$ cat config.mk
export PLATFORM = asap7
export DESIGN_NAME = ddr3_axi_sched
export DESIGN_NICKNAME = d
export VERILOG_FILES = /design/src/rtl/ddr3_axi_sched.sv
export SDC_FILE = /design/constraint.sdc
export NUM_CORES = 1
export LEC_CHECK = 0
export BUFFER_PORTS_ARGS = -buffer_cell BUFx2_ASAP7_75t_R
export CELL_PAD_IN_SITES_DETAIL_PLACEMENT = 1
export CELL_PAD_IN_SITES_GLOBAL_PLACEMENT = 1
export CORE_ASPECT_RATIO = 0.8
export CORE_UTILIZATION = 37
export CORNER = WC
export CTS_BUF_LIST = BUFx2_ASAP7_75t_R BUFx4_ASAP7_75t_R BUFx8_ASAP7_75t_R
export CTS_CLUSTER_DIAMETER = 8
export CTS_CLUSTER_SIZE = 14
export DETAILED_ROUTE_END_ITERATION = 8
export GPL_ROUTABILITY_DRIVEN = 0
export PLACE_DENSITY = 0.79
export SYNTH_ARGS = -nofsm -noshare
export SYNTH_HDL_FRONTEND = slang
export SYNTH_SLANG_ARGS = --single-unit
$ cat constraint.sdc
# times in ps, capacitances in fF
create_clock -name clock -period 605 [get_ports clock]
set_input_delay 121 -clock clock [delete_from_list [all_inputs] [get_ports clock]]
set_output_delay 121 -clock clock [all_outputs]
set_load 3 [all_outputs]
$ cat src/rtl/ddr3_axi_sched.sv
// DDR3 command scheduler: arbitrates AXI AW/AR bursts into 16-byte memory commands and returns B.
// Optional macro DDR3_SCHED_WRITE_PRIORITY_EN gives writes fixed priority over reads.
module ddr3_axi_sched #(
  parameter int WIDTH      = 32,
  parameter int RD_CREDITS = 128
) (
  input  logic             clock,
  input  logic             reset,
  input  logic             axi_awvalid_i,
  output logic             axi_awready_o,
  input  logic [WIDTH-1:0] axi_awaddr_i,
  input  logic [3:0]       axi_awid_i,
  input  logic [7:0]       axi_awlen_i,
  input  logic             axi_arvalid_i,
  output logic             axi_arready_o,
  input  logic [WIDTH-1:0] axi_araddr_i,
  input  logic [3:0]       axi_arid_i,
  input  logic [7:0]       axi_arlen_i,
  output logic             axi_bvalid_o,
  input  logic             axi_bready_i,
  output logic [1:0]       axi_bresp_o,
  output logic [3:0]       axi_bid_o,
  input  logic             wdat_ready_i,
  input  logic             rd_free_i,
  output logic             ram_wren_o,
  output logic             ram_rden_o,
  input  logic             ram_accept_i,
  input  logic             ram_error_i,
  output logic [3:0]       ram_req_id_o,
  output logic [WIDTH-1:0] ram_addr_o
);

  localparam int CW = $clog2(RD_CREDITS + 1);

  typedef enum logic [1:0] {ST_IDLE, ST_WRITE, ST_BRESP, ST_READ} state_t;

  state_t           state_reg, state_next;
  logic             last_grant_reg;  // 1: previous grant went to the read side
  logic [WIDTH-1:0] addr_reg;
  logic [3:0]       id_reg;
  logic [9:0]       count_reg;
  logic [CW-1:0]    credits_reg;
  logic             err_reg;

  logic             grant_w, grant_r, prefer_w;
  logic             cmd_fire, rd_take;
  logic [9:0]       cmd_count_w, cmd_count_r;
  logic             unused_addr_bits;

  // Commands needed to cover the burst, counting from the 16-byte chunk holding the start beat.
  assign cmd_count_w = ((10'(axi_awaddr_i[3:2]) + 10'(axi_awlen_i)) >> 2) + 10'd1;
  assign cmd_count_r = ((10'(axi_araddr_i[3:2]) + 10'(axi_arlen_i)) >> 2) + 10'd1;
  assign unused_addr_bits = ^{axi_awaddr_i[1:0], axi_araddr_i[1:0]};

`ifdef DDR3_SCHED_WRITE_PRIORITY_EN
  assign prefer_w = 1'b1;
`else
  assign prefer_w = last_grant_reg;
`endif

  always_ff @(posedge clock) begin
    if (reset) begin
      state_reg <= ST_IDLE;
    end else begin
      state_reg <= state_next;
    end
  end

  always_comb begin
    state_next    = state_reg;
    grant_w       = 1'b0;
    grant_r       = 1'b0;
    ram_wren_o    = 1'b0;
    ram_rden_o    = 1'b0;
    axi_bvalid_o  = 1'b0;
    case (state_reg)
      ST_IDLE: begin
        // Gated by reset so no handshake is offered that the registers would then drop.
        if (!reset) begin
          if (axi_awvalid_i && (!axi_arvalid_i || prefer_w)) begin
            grant_w = 1'b1;
          end else if (axi_arvalid_i) begin
            grant_r = 1'b1;
          end
        end
        if (grant_w) begin
          state_next = ST_WRITE;
        end else if (grant_r) begin
          state_next = ST_READ;
        end
      end
      ST_WRITE: begin
        ram_wren_o = wdat_ready_i;
        if (wdat_ready_i && ram_accept_i && count_reg == 10'd1) begin
          state_next = ST_BRESP;
        end
      end
      ST_BRESP: begin
        axi_bvalid_o = 1'b1;
        if (axi_bready_i) begin
          state_next = ST_IDLE;
        end
      end
      ST_READ: begin
        ram_rden_o = (credits_reg != '0);
        if ((credits_reg != '0) && ram_accept_i && count_reg == 10'd1) begin
          state_next = ST_IDLE;
        end
      end
      default: state_next = ST_IDLE;
    endcase
  end

  assign axi_awready_o = grant_w;
  assign axi_arready_o = grant_r;
  assign cmd_fire      = (ram_wren_o | ram_rden_o) & ram_accept_i;
  assign rd_take       = ram_rden_o & ram_accept_i;

  always_ff @(posedge clock) begin
    if (reset) begin
      addr_reg       <= '0;
      id_reg         <= '0;
      count_reg      <= '0;
      last_grant_reg <= 1'b1;
      err_reg        <= 1'b0;
      credits_reg    <= CW'(RD_CREDITS);
    end else begin
      if (grant_w) begin
        addr_reg       <= {axi_awaddr_i[WIDTH-1:4], 4'b0000};
        id_reg         <= axi_awid_i;
        count_reg      <= cmd_count_w;
        last_grant_reg <= 1'b0;
      end else if (grant_r) begin
        addr_reg       <= {axi_araddr_i[WIDTH-1:4], 4'b0000};
        id_reg         <= axi_arid_i;
        count_reg      <= cmd_count_r;
        last_grant_reg <= 1'b1;
      end else if (cmd_fire) begin
        addr_reg  <= addr_reg + WIDTH'(16);
        count_reg <= count_reg - 10'd1;
      end

      if (grant_w) begin
        err_reg <= 1'b0;
      end else if (state_reg == ST_WRITE && ram_error_i) begin
        err_reg <= 1'b1;
      end

      // A free and a take in the same cycle cancel; frees beyond capacity are dropped.
      if (rd_take && !rd_free_i) begin
        credits_reg <= credits_reg - CW'(1);
      end else if (!rd_take && rd_free_i && credits_reg != CW'(RD_CREDITS)) begin
        credits_reg <= credits_reg + CW'(1);
      end
    end
  end

  assign axi_bresp_o  = err_reg ? 2'b10 : 2'b00;
  assign axi_bid_o    = id_reg;
  assign ram_req_id_o = id_reg;
  assign ram_addr_o   = addr_reg;

endmodule

==> flow_summary_export.csv, run 1 <==
group,metric,value,unit
global_routing,overflow,0,
floorplanning,die_width,16.6,µm
timing,final_hold_viol_count,0,
outcome,status,"completed",
floorplanning,core,165,µm²
critical_path,cp.arrival,466,ps
critical_path,critical_path.top_delay_family,"simple AND/OR/NAND/NOR gates",
timing,min_period,586,ps
final_layout,diodes,0,
placement,place_ws,28.7,ps
timing,fin_worst_skew,8.51,ps
timing,max_slew_margin,0.431,
timing,worstMarginPinSlew,182,ps
cts,cts_tree,"built",
drt,drt_iter0_markers,161,
placement,postPlaceCellArea,72.2,µm²
cts,ctsLongestPathBuffers,2,
cts,cts_made_buffers,5,
cts,postCtsHoldBufs,0,
final_layout,syn2layout_area_growth,16.7,%
yosys,yosys_warnings,1,
drt,via_per_inst,7.65,
drt,drc,0,
global_routing,grt_max_degree,34,
final_layout,final_nets,733,
drt,wire_per_inst,2.41,µm
final_layout,final_common_cell,"BUFx2",
power,peakVddDrop,0.00121,V
yosys,ys_ff_latch,54,
critical_path,cp_cell_sequence,"AND2x2 -> AND2x2 -> NAND2x1 -> INVx2 -> BUFx2",
flow_run,cap_viol_max_count,0,
power,power_density,3510,mW/mm²
global_routing,grtUsageTotal,0.0908,
drt,finalWirelength,1730,µm
timing,fmax,1710,MHz
critical_path,startpoint_type,"flop",
timing,worst_slack,18.5,ps
yosys,synth.avg_cell_area,0.120,µm²
cts,clock_sinks,54,
final_layout,largest_register_ffs,28,
timing,finalSetupViolCount,0,
critical_path,crit_type,"reg2out",
yosys,yosysSeqAreaShare,0.250,
placement,hpwl,1360,µm
final_layout,mostFrequentLayoutCells,"BUFx2 (158), INVx1 (54), DFFHQNx1 (52)",
floorplanning,dieArea,227,µm²
floorplanning,top_level_ports,144,
floorplanning,start_util,0.383,
timing,whs,59.5,ps
floorplanning,rows,42,
cts,htreeDepth,2,
cts,path_clk_slew,49,ps
timing,finalCritPeriodShare,0.969,
yosys,syn_inst,524,
final_layout,final_util,0.446,
critical_path,cpPeakStageDelay,121,ps
yosys,ys.flop_type,"DFFHQNx1",
global_routing,grt_pass1_vias,5250,
drt,ant_nets,0,
critical_path,endpoint_kind,"primary output",
critical_path,required,484,ps
yosys,ys_async_sr_fraction,0,
drt,vias,5490,
timing,rsz0062_at_grt,"no",
critical_path,path_buf_inv,2,
timing,slew_violations,0,
critical_path,slowest_stage,"DFFHQNx2",
timing,tns,0,ps
critical_path,timing.critical_path.mode_cell,"AND2x2",
global_routing,grt_pass1_wl,2650,µm
final_layout,layout-drive-gt1-share,0.511,
cts,clock_latency,89,ps
cts,clock-root-buffer,"BUFx4",
hold_path,hold_class,"in2reg",
final_layout,final_area,73.5,µm²
power,p_leak,905,nW
placement,io_buffers,134,
yosys,synth_area,63.0,µm²
drt,dr.pass1.iters,4,
floorplanning,die_h,13.7,µm
yosys,yosysUniqueCellTypes,43,
critical_path,crit_fanout,13,
per-layer routing:
| layer | GRT usage | wire length [µm] | up-vias |
|---|---|---|---|
| M7 | 0 | 0 | - |
| M6 | 0 | 0 | 0 |
| M5 | 0.0213 | 58 | 0 |
| M4 | 0.0368 | 201 | 70 |
| M3 | 0.174 | 776 | 392 |
| M2 | 0.210 | 695 | 2935 |
| M1 | - | - | 2093 |
path summary, 6_finish.rpt:
check / depth (start not counted) / slack, ps / end / from
worst max register to register: 10 / 38 / credits_reg[6]$_SDFFE_PP0P_ / credits_reg[6]$_SDFFE_PP0P_
worst min-delay path: 2 / 59 / state_reg[1]$_SDFFE_PP0P_ / reset
worst min register to register: 1 / 92 / ram_addr_o[15]$_SDFFE_PP0P_ / ram_addr_o[15]$_SDFFE_PP0P_
worst max-delay path: 5 / 19 / axi_arready_o / state_reg[1]$_SDFFE_PP0P_
synth_stat cells, types with 2 or more instances:
master | instances | area share
AND2x2 | 31 | 0.043
AND3x1 | 25 | 0.035
AND4x1 | 12 | 0.019
AND5x1 | 4 | 0.0074
AO211x2 | 3 | 0.011
AO21x1 | 33 | 0.046
AO221x1 | 10 | 0.023
AO32x1 | 16 | 0.030
AOI211x1 | 6 | 0.017
AOI21x1 | 6 | 0.011
AOI221x1 | 3 | 0.0097
AOI22x1 | 5 | 0.012
BUFx2 | 53 | 0.061
BUFx3 | 5 | 0.0069
BUFx4f | 2 | 0.0037
BUFx6f | 4 | 0.0093
DFFHQNx1 | 54 | 0.25
FAx1 | 3 | 0.0097
INVx1 | 55 | 0.038
INVx2 | 2 | 0.0019
NAND2x1 | 16 | 0.022
NAND3x1 | 4 | 0.010
NOR2x1 | 13 | 0.018
OA211x2 | 32 | 0.059
OA21x2 | 20 | 0.032
OA222x2 | 5 | 0.014
OA22x2 | 4 | 0.0093
OA33x2 | 7 | 0.016
OAI21x1 | 8 | 0.015
OAI22x1 | 2 | 0.0046
OR2x2 | 9 | 0.012
OR3x1 | 20 | 0.028
OR4x1 | 12 | 0.019
OR5x1 | 2 | 0.0037
OR5x2 | 3 | 0.0062
XNOR2x2 | 22 | 0.056
XOR2x2 | 7 | 0.018
where the power goes:
group | switching [W] | internal, W | total [W]
Clock | 0.0000286 | 0.0000136 | 0.0000422
Combinational | 0.0000540 | 0.0000560 | 0.000111
Sequential | 0.00000887 | 0.0000962 | 0.000105
metrics by stage:
stage / power, W / cells
after floorplan: 0.000197 / 528
after global placement: 0.000216 / 705
after detailed placement: 0.000218 / 705
after CTS: 0.000257 / 713
after global routing: 0.000267 / 718
final: 0.000258 / 718
repair_timing:
item / 4_1_cts / 5_1_grt
endpoints found under the hold margin: 0 / 0
endpoints found under the setup margin: 1 / 1
setup buffers: 0 / 5
gates resized for setup: 2 / 1
area by class of cell:
| type | instances | area, µm² |
|---|---|---|
| clock buffer | 5 | 0.510 |
| clock inverter | 3 | 0.437 |
| fill | 1135 | 91.2 |
| inverter | 57 | 2.54 |
| multi-input combinational | 348 | 39.7 |
| sequential | 54 | 15.8 |
| tap | 84 | 2.45 |
| tie | 5 | 0.219 |
| timing repair buffer | 162 | 11.9 |
cells by family after synthesis:
logic type,share of synthesized area
AOI/OAI and AO/OA,0.313
and+or+nand+nor,0.230
buffers and inverters,0.121
DFF,0.250
xor gates and xnor gates,0.0738
adders and majority gates,0.0118
other,0.000694
Power figures use the tool's default switching activity.
==> run 2, diff against run 1 <==
--- a/config.mk
+++ b/config.mk
@@ -8,7 +8,6 @@
 export BUFFER_PORTS_ARGS = -buffer_cell BUFx2_ASAP7_75t_R
 export CELL_PAD_IN_SITES_DETAIL_PLACEMENT = 1
 export CELL_PAD_IN_SITES_GLOBAL_PLACEMENT = 1
-export CORE_ASPECT_RATIO = 0.8
 export CORE_UTILIZATION = 37
 export CORNER = WC
 export CTS_BUF_LIST = BUFx2_ASAP7_75t_R BUFx4_ASAP7_75t_R BUFx8_ASAP7_75t_R
==> run 2 against run 1 <==
  * Flip-flop and latch count stayed put
  * Sequential power barely moved
  * Cell area barely moved
  * Clock power increased by 0.9%
  * Core utilization down 1.1 points
  * Clock skew fell by 2.0 ps
  * Final cell count is 1.4% higher
  * Global-route usage increased by 0.21 points
==> flow_summary_export.csv, run 2 (same netlist as run 1, synthesis figures left out) <==
group,metric,value,unit
outcome,status,"completed",
timing,fin_worst_skew,6.47,ps
hold_path,hold_path.startpoint,"axi_awaddr_i[15]",
drt,drc,0,
drt,ant_nets,0,
timing,rsz0062_at_grt,"no",
timing,max_slew_margin,0.455,
critical_path,ff2ff_setup_slack,28,ps
power,p_leak,902,nW
floorplanning,die_width,15.1,µm
drt,finalWirelength,1740,µm
placement,postPlaceCellArea,72.7,µm²
timing,tns,0,ps
final_layout,final_nets,731,
flow_run,cap_viol_max_count,0,
cts,clock_latency,90,ps
hold_path,hold-path-endpoint,"ram_addr_o[15]$_SDFFE_PP0P_",
final_layout,largest_register_ffs,28,
timing,slew_violations,0,
cts,cts_tree,"built",
placement,hpwl,1370,µm
drt,wire_per_inst,2.39,µm
critical_path,crit_fanout,5,
critical_path,endpoint_kind,"flop",
final_layout,diodes,0,
floorplanning,die_h,15.1,µm
cts,path_clk_slew,48,ps
hold_path,hold_class,"in2reg",
floorplanning,dieArea,227,µm²
global_routing,overflow,0,
floorplanning,start_util,0.374,
power,peakVddDrop,0.00110,V
timing,final_hold_viol_count,0,
hold_path,min_path_cells,3,
critical_path,r2r-start,"credits_reg[4]$_SDFFE_PP0P_",
power,power_density,3510,mW/mm²
floorplanning,top_level_ports,144,
timing,worstMarginPinSlew,174,ps
final_layout,final_area,73.5,µm²
cts,clock-root-buffer,"BUFx4",
drt,drt_iter0_markers,194,
power,power.total,0.000258,W
floorplanning,core,169,µm²
cts,ctsLongestPathBuffers,2,
final_layout,final_common_cell,"BUFx2",
critical_path,cp.arrival,651,ps
global_routing,grt_max_degree,42,
cts,clock_sinks,54,
timing,finalCritPeriodShare,0.953,
global_routing,grtUsageTotal,0.0929,
final_layout,mostFrequentLayoutCells,"BUFx2 (157), INVx1 (54), DFFHQNx1 (54)",
final_layout,syn2layout_area_growth,16.6,%
cts,cts_made_buffers,5,
timing,fmax,1730,MHz
drt,dr.pass1.iters,4,
critical_path,required,679,ps
timing,finalSetupViolCount,0,
critical_path,timing.rr.end,"credits_reg[6]$_SDFFE_PP0P_",
drt,via_per_inst,7.55,
critical_path,r2r_cells,10,
final_layout,layout-drive-gt1-share,0.506,
global_routing,grt_pass1_wl,2700,µm
floorplanning,rows,48,
placement,io_buffers,134,
critical_path,startpoint_type,"flop",
critical_path,crit_type,"reg2reg",
global_routing,grt_pass1_vias,5449,
drt,vias,5494,
timing,min_period,577,ps
cts,htreeDepth,2,
==> run 2: cell types whose count changed in the layout (fill, tap and decap cells not counted) <==
cell	before	now
DFFHQNx1	52	54
DFFHQNx2	2	0
BUFx2	158	157
BUFx5	0	1
BUFx6f	1	0
CKINVDCx5p33	1	0
INVx2	5	4
INVx5	0	1
==> run 2: worst max path at each step <==
stage,cells past startpoint,endpoint,start,slack (ps)
finish,10,credits_reg[6]$_SDFFE_PP0P_,credits_reg[4]$_SDFFE_PP0P_,28
global route,10,credits_reg[6]$_SDFFE_PP0P_,credits_reg[4]$_SDFFE_PP0P_,13
CTS,10,credits_reg[6]$_SDFFE_PP0P_,credits_reg[4]$_SDFFE_PP0P_,30
detailed placement,11,credits_reg[6]$_SDFFE_PP0P_,ram_accept_i,29
global placement,11,credits_reg[6]$_SDFFE_PP0P_,ram_accept_i,36
floorplan,12,credits_reg[6]$_SDFFE_PP0P_,credits_reg[2]$_SDFFE_PP0P_,-43
==> run 2: per-layer routing <==
metal	GRT usage	routed length, µm
M2	0.194	606
M3	0.200	874
M4	0.0268	187
M5	0.0277	74
M6	0	0
M7	0	0
==> run 2: per-stage QoR <==
stage / std cells / hold slack [ps] / util / worst slack [ps]
final: 728 / 72.8 / 0.436 / 28.3
after global routing: 728 / 67.6 / 0.436 / 12.7
after CTS: 728 / 71.2 / 0.436 / 30.2
after detailed placement: 720 / 93.1 / 0.431 / 29.0
after global placement: 720 / 91.3 / 0.431 / 36.4
after floorplan: 528 / 87.1 / - / -42.9
==> run 2: power breakdown <==
part           switching, W  internal (W)  leakage, nW
combinational     0.0000545     0.0000555          745
clock             0.0000283     0.0000143         11.7
sequential       0.00000859     0.0000961          145
==> run 2: cell type report <==
class	count	area, µm²
Sequential cell	54	15.7
Timing Repair Buffer	160	11.8
Clock inverter	2	0.160
Fill cell	1142	95.2
Clock buffer	6	0.583
Inverter	57	2.54
Tap cell	96	2.80
Tie cell	5	0.219
Multi-Input combinational cell	348	39.7
==> run 2: repair_timing <==
item,CTS,global route
endpoints found under the setup margin,1,0
setup buffers,0,0
hold buffers,0,0
resized for setup,1,0
==> run 2: worst max-delay path, stage by stage, from the launching register on <==
cell	delay, ps
DFFHQNx1	109
AND4x1	88
AOI211x1	48
AND2x4	42
FAx1	39
AND5x1	69
INVx1	14
OR3x1	40
AO21x1	35
XOR2x2	48
AND2x2	28
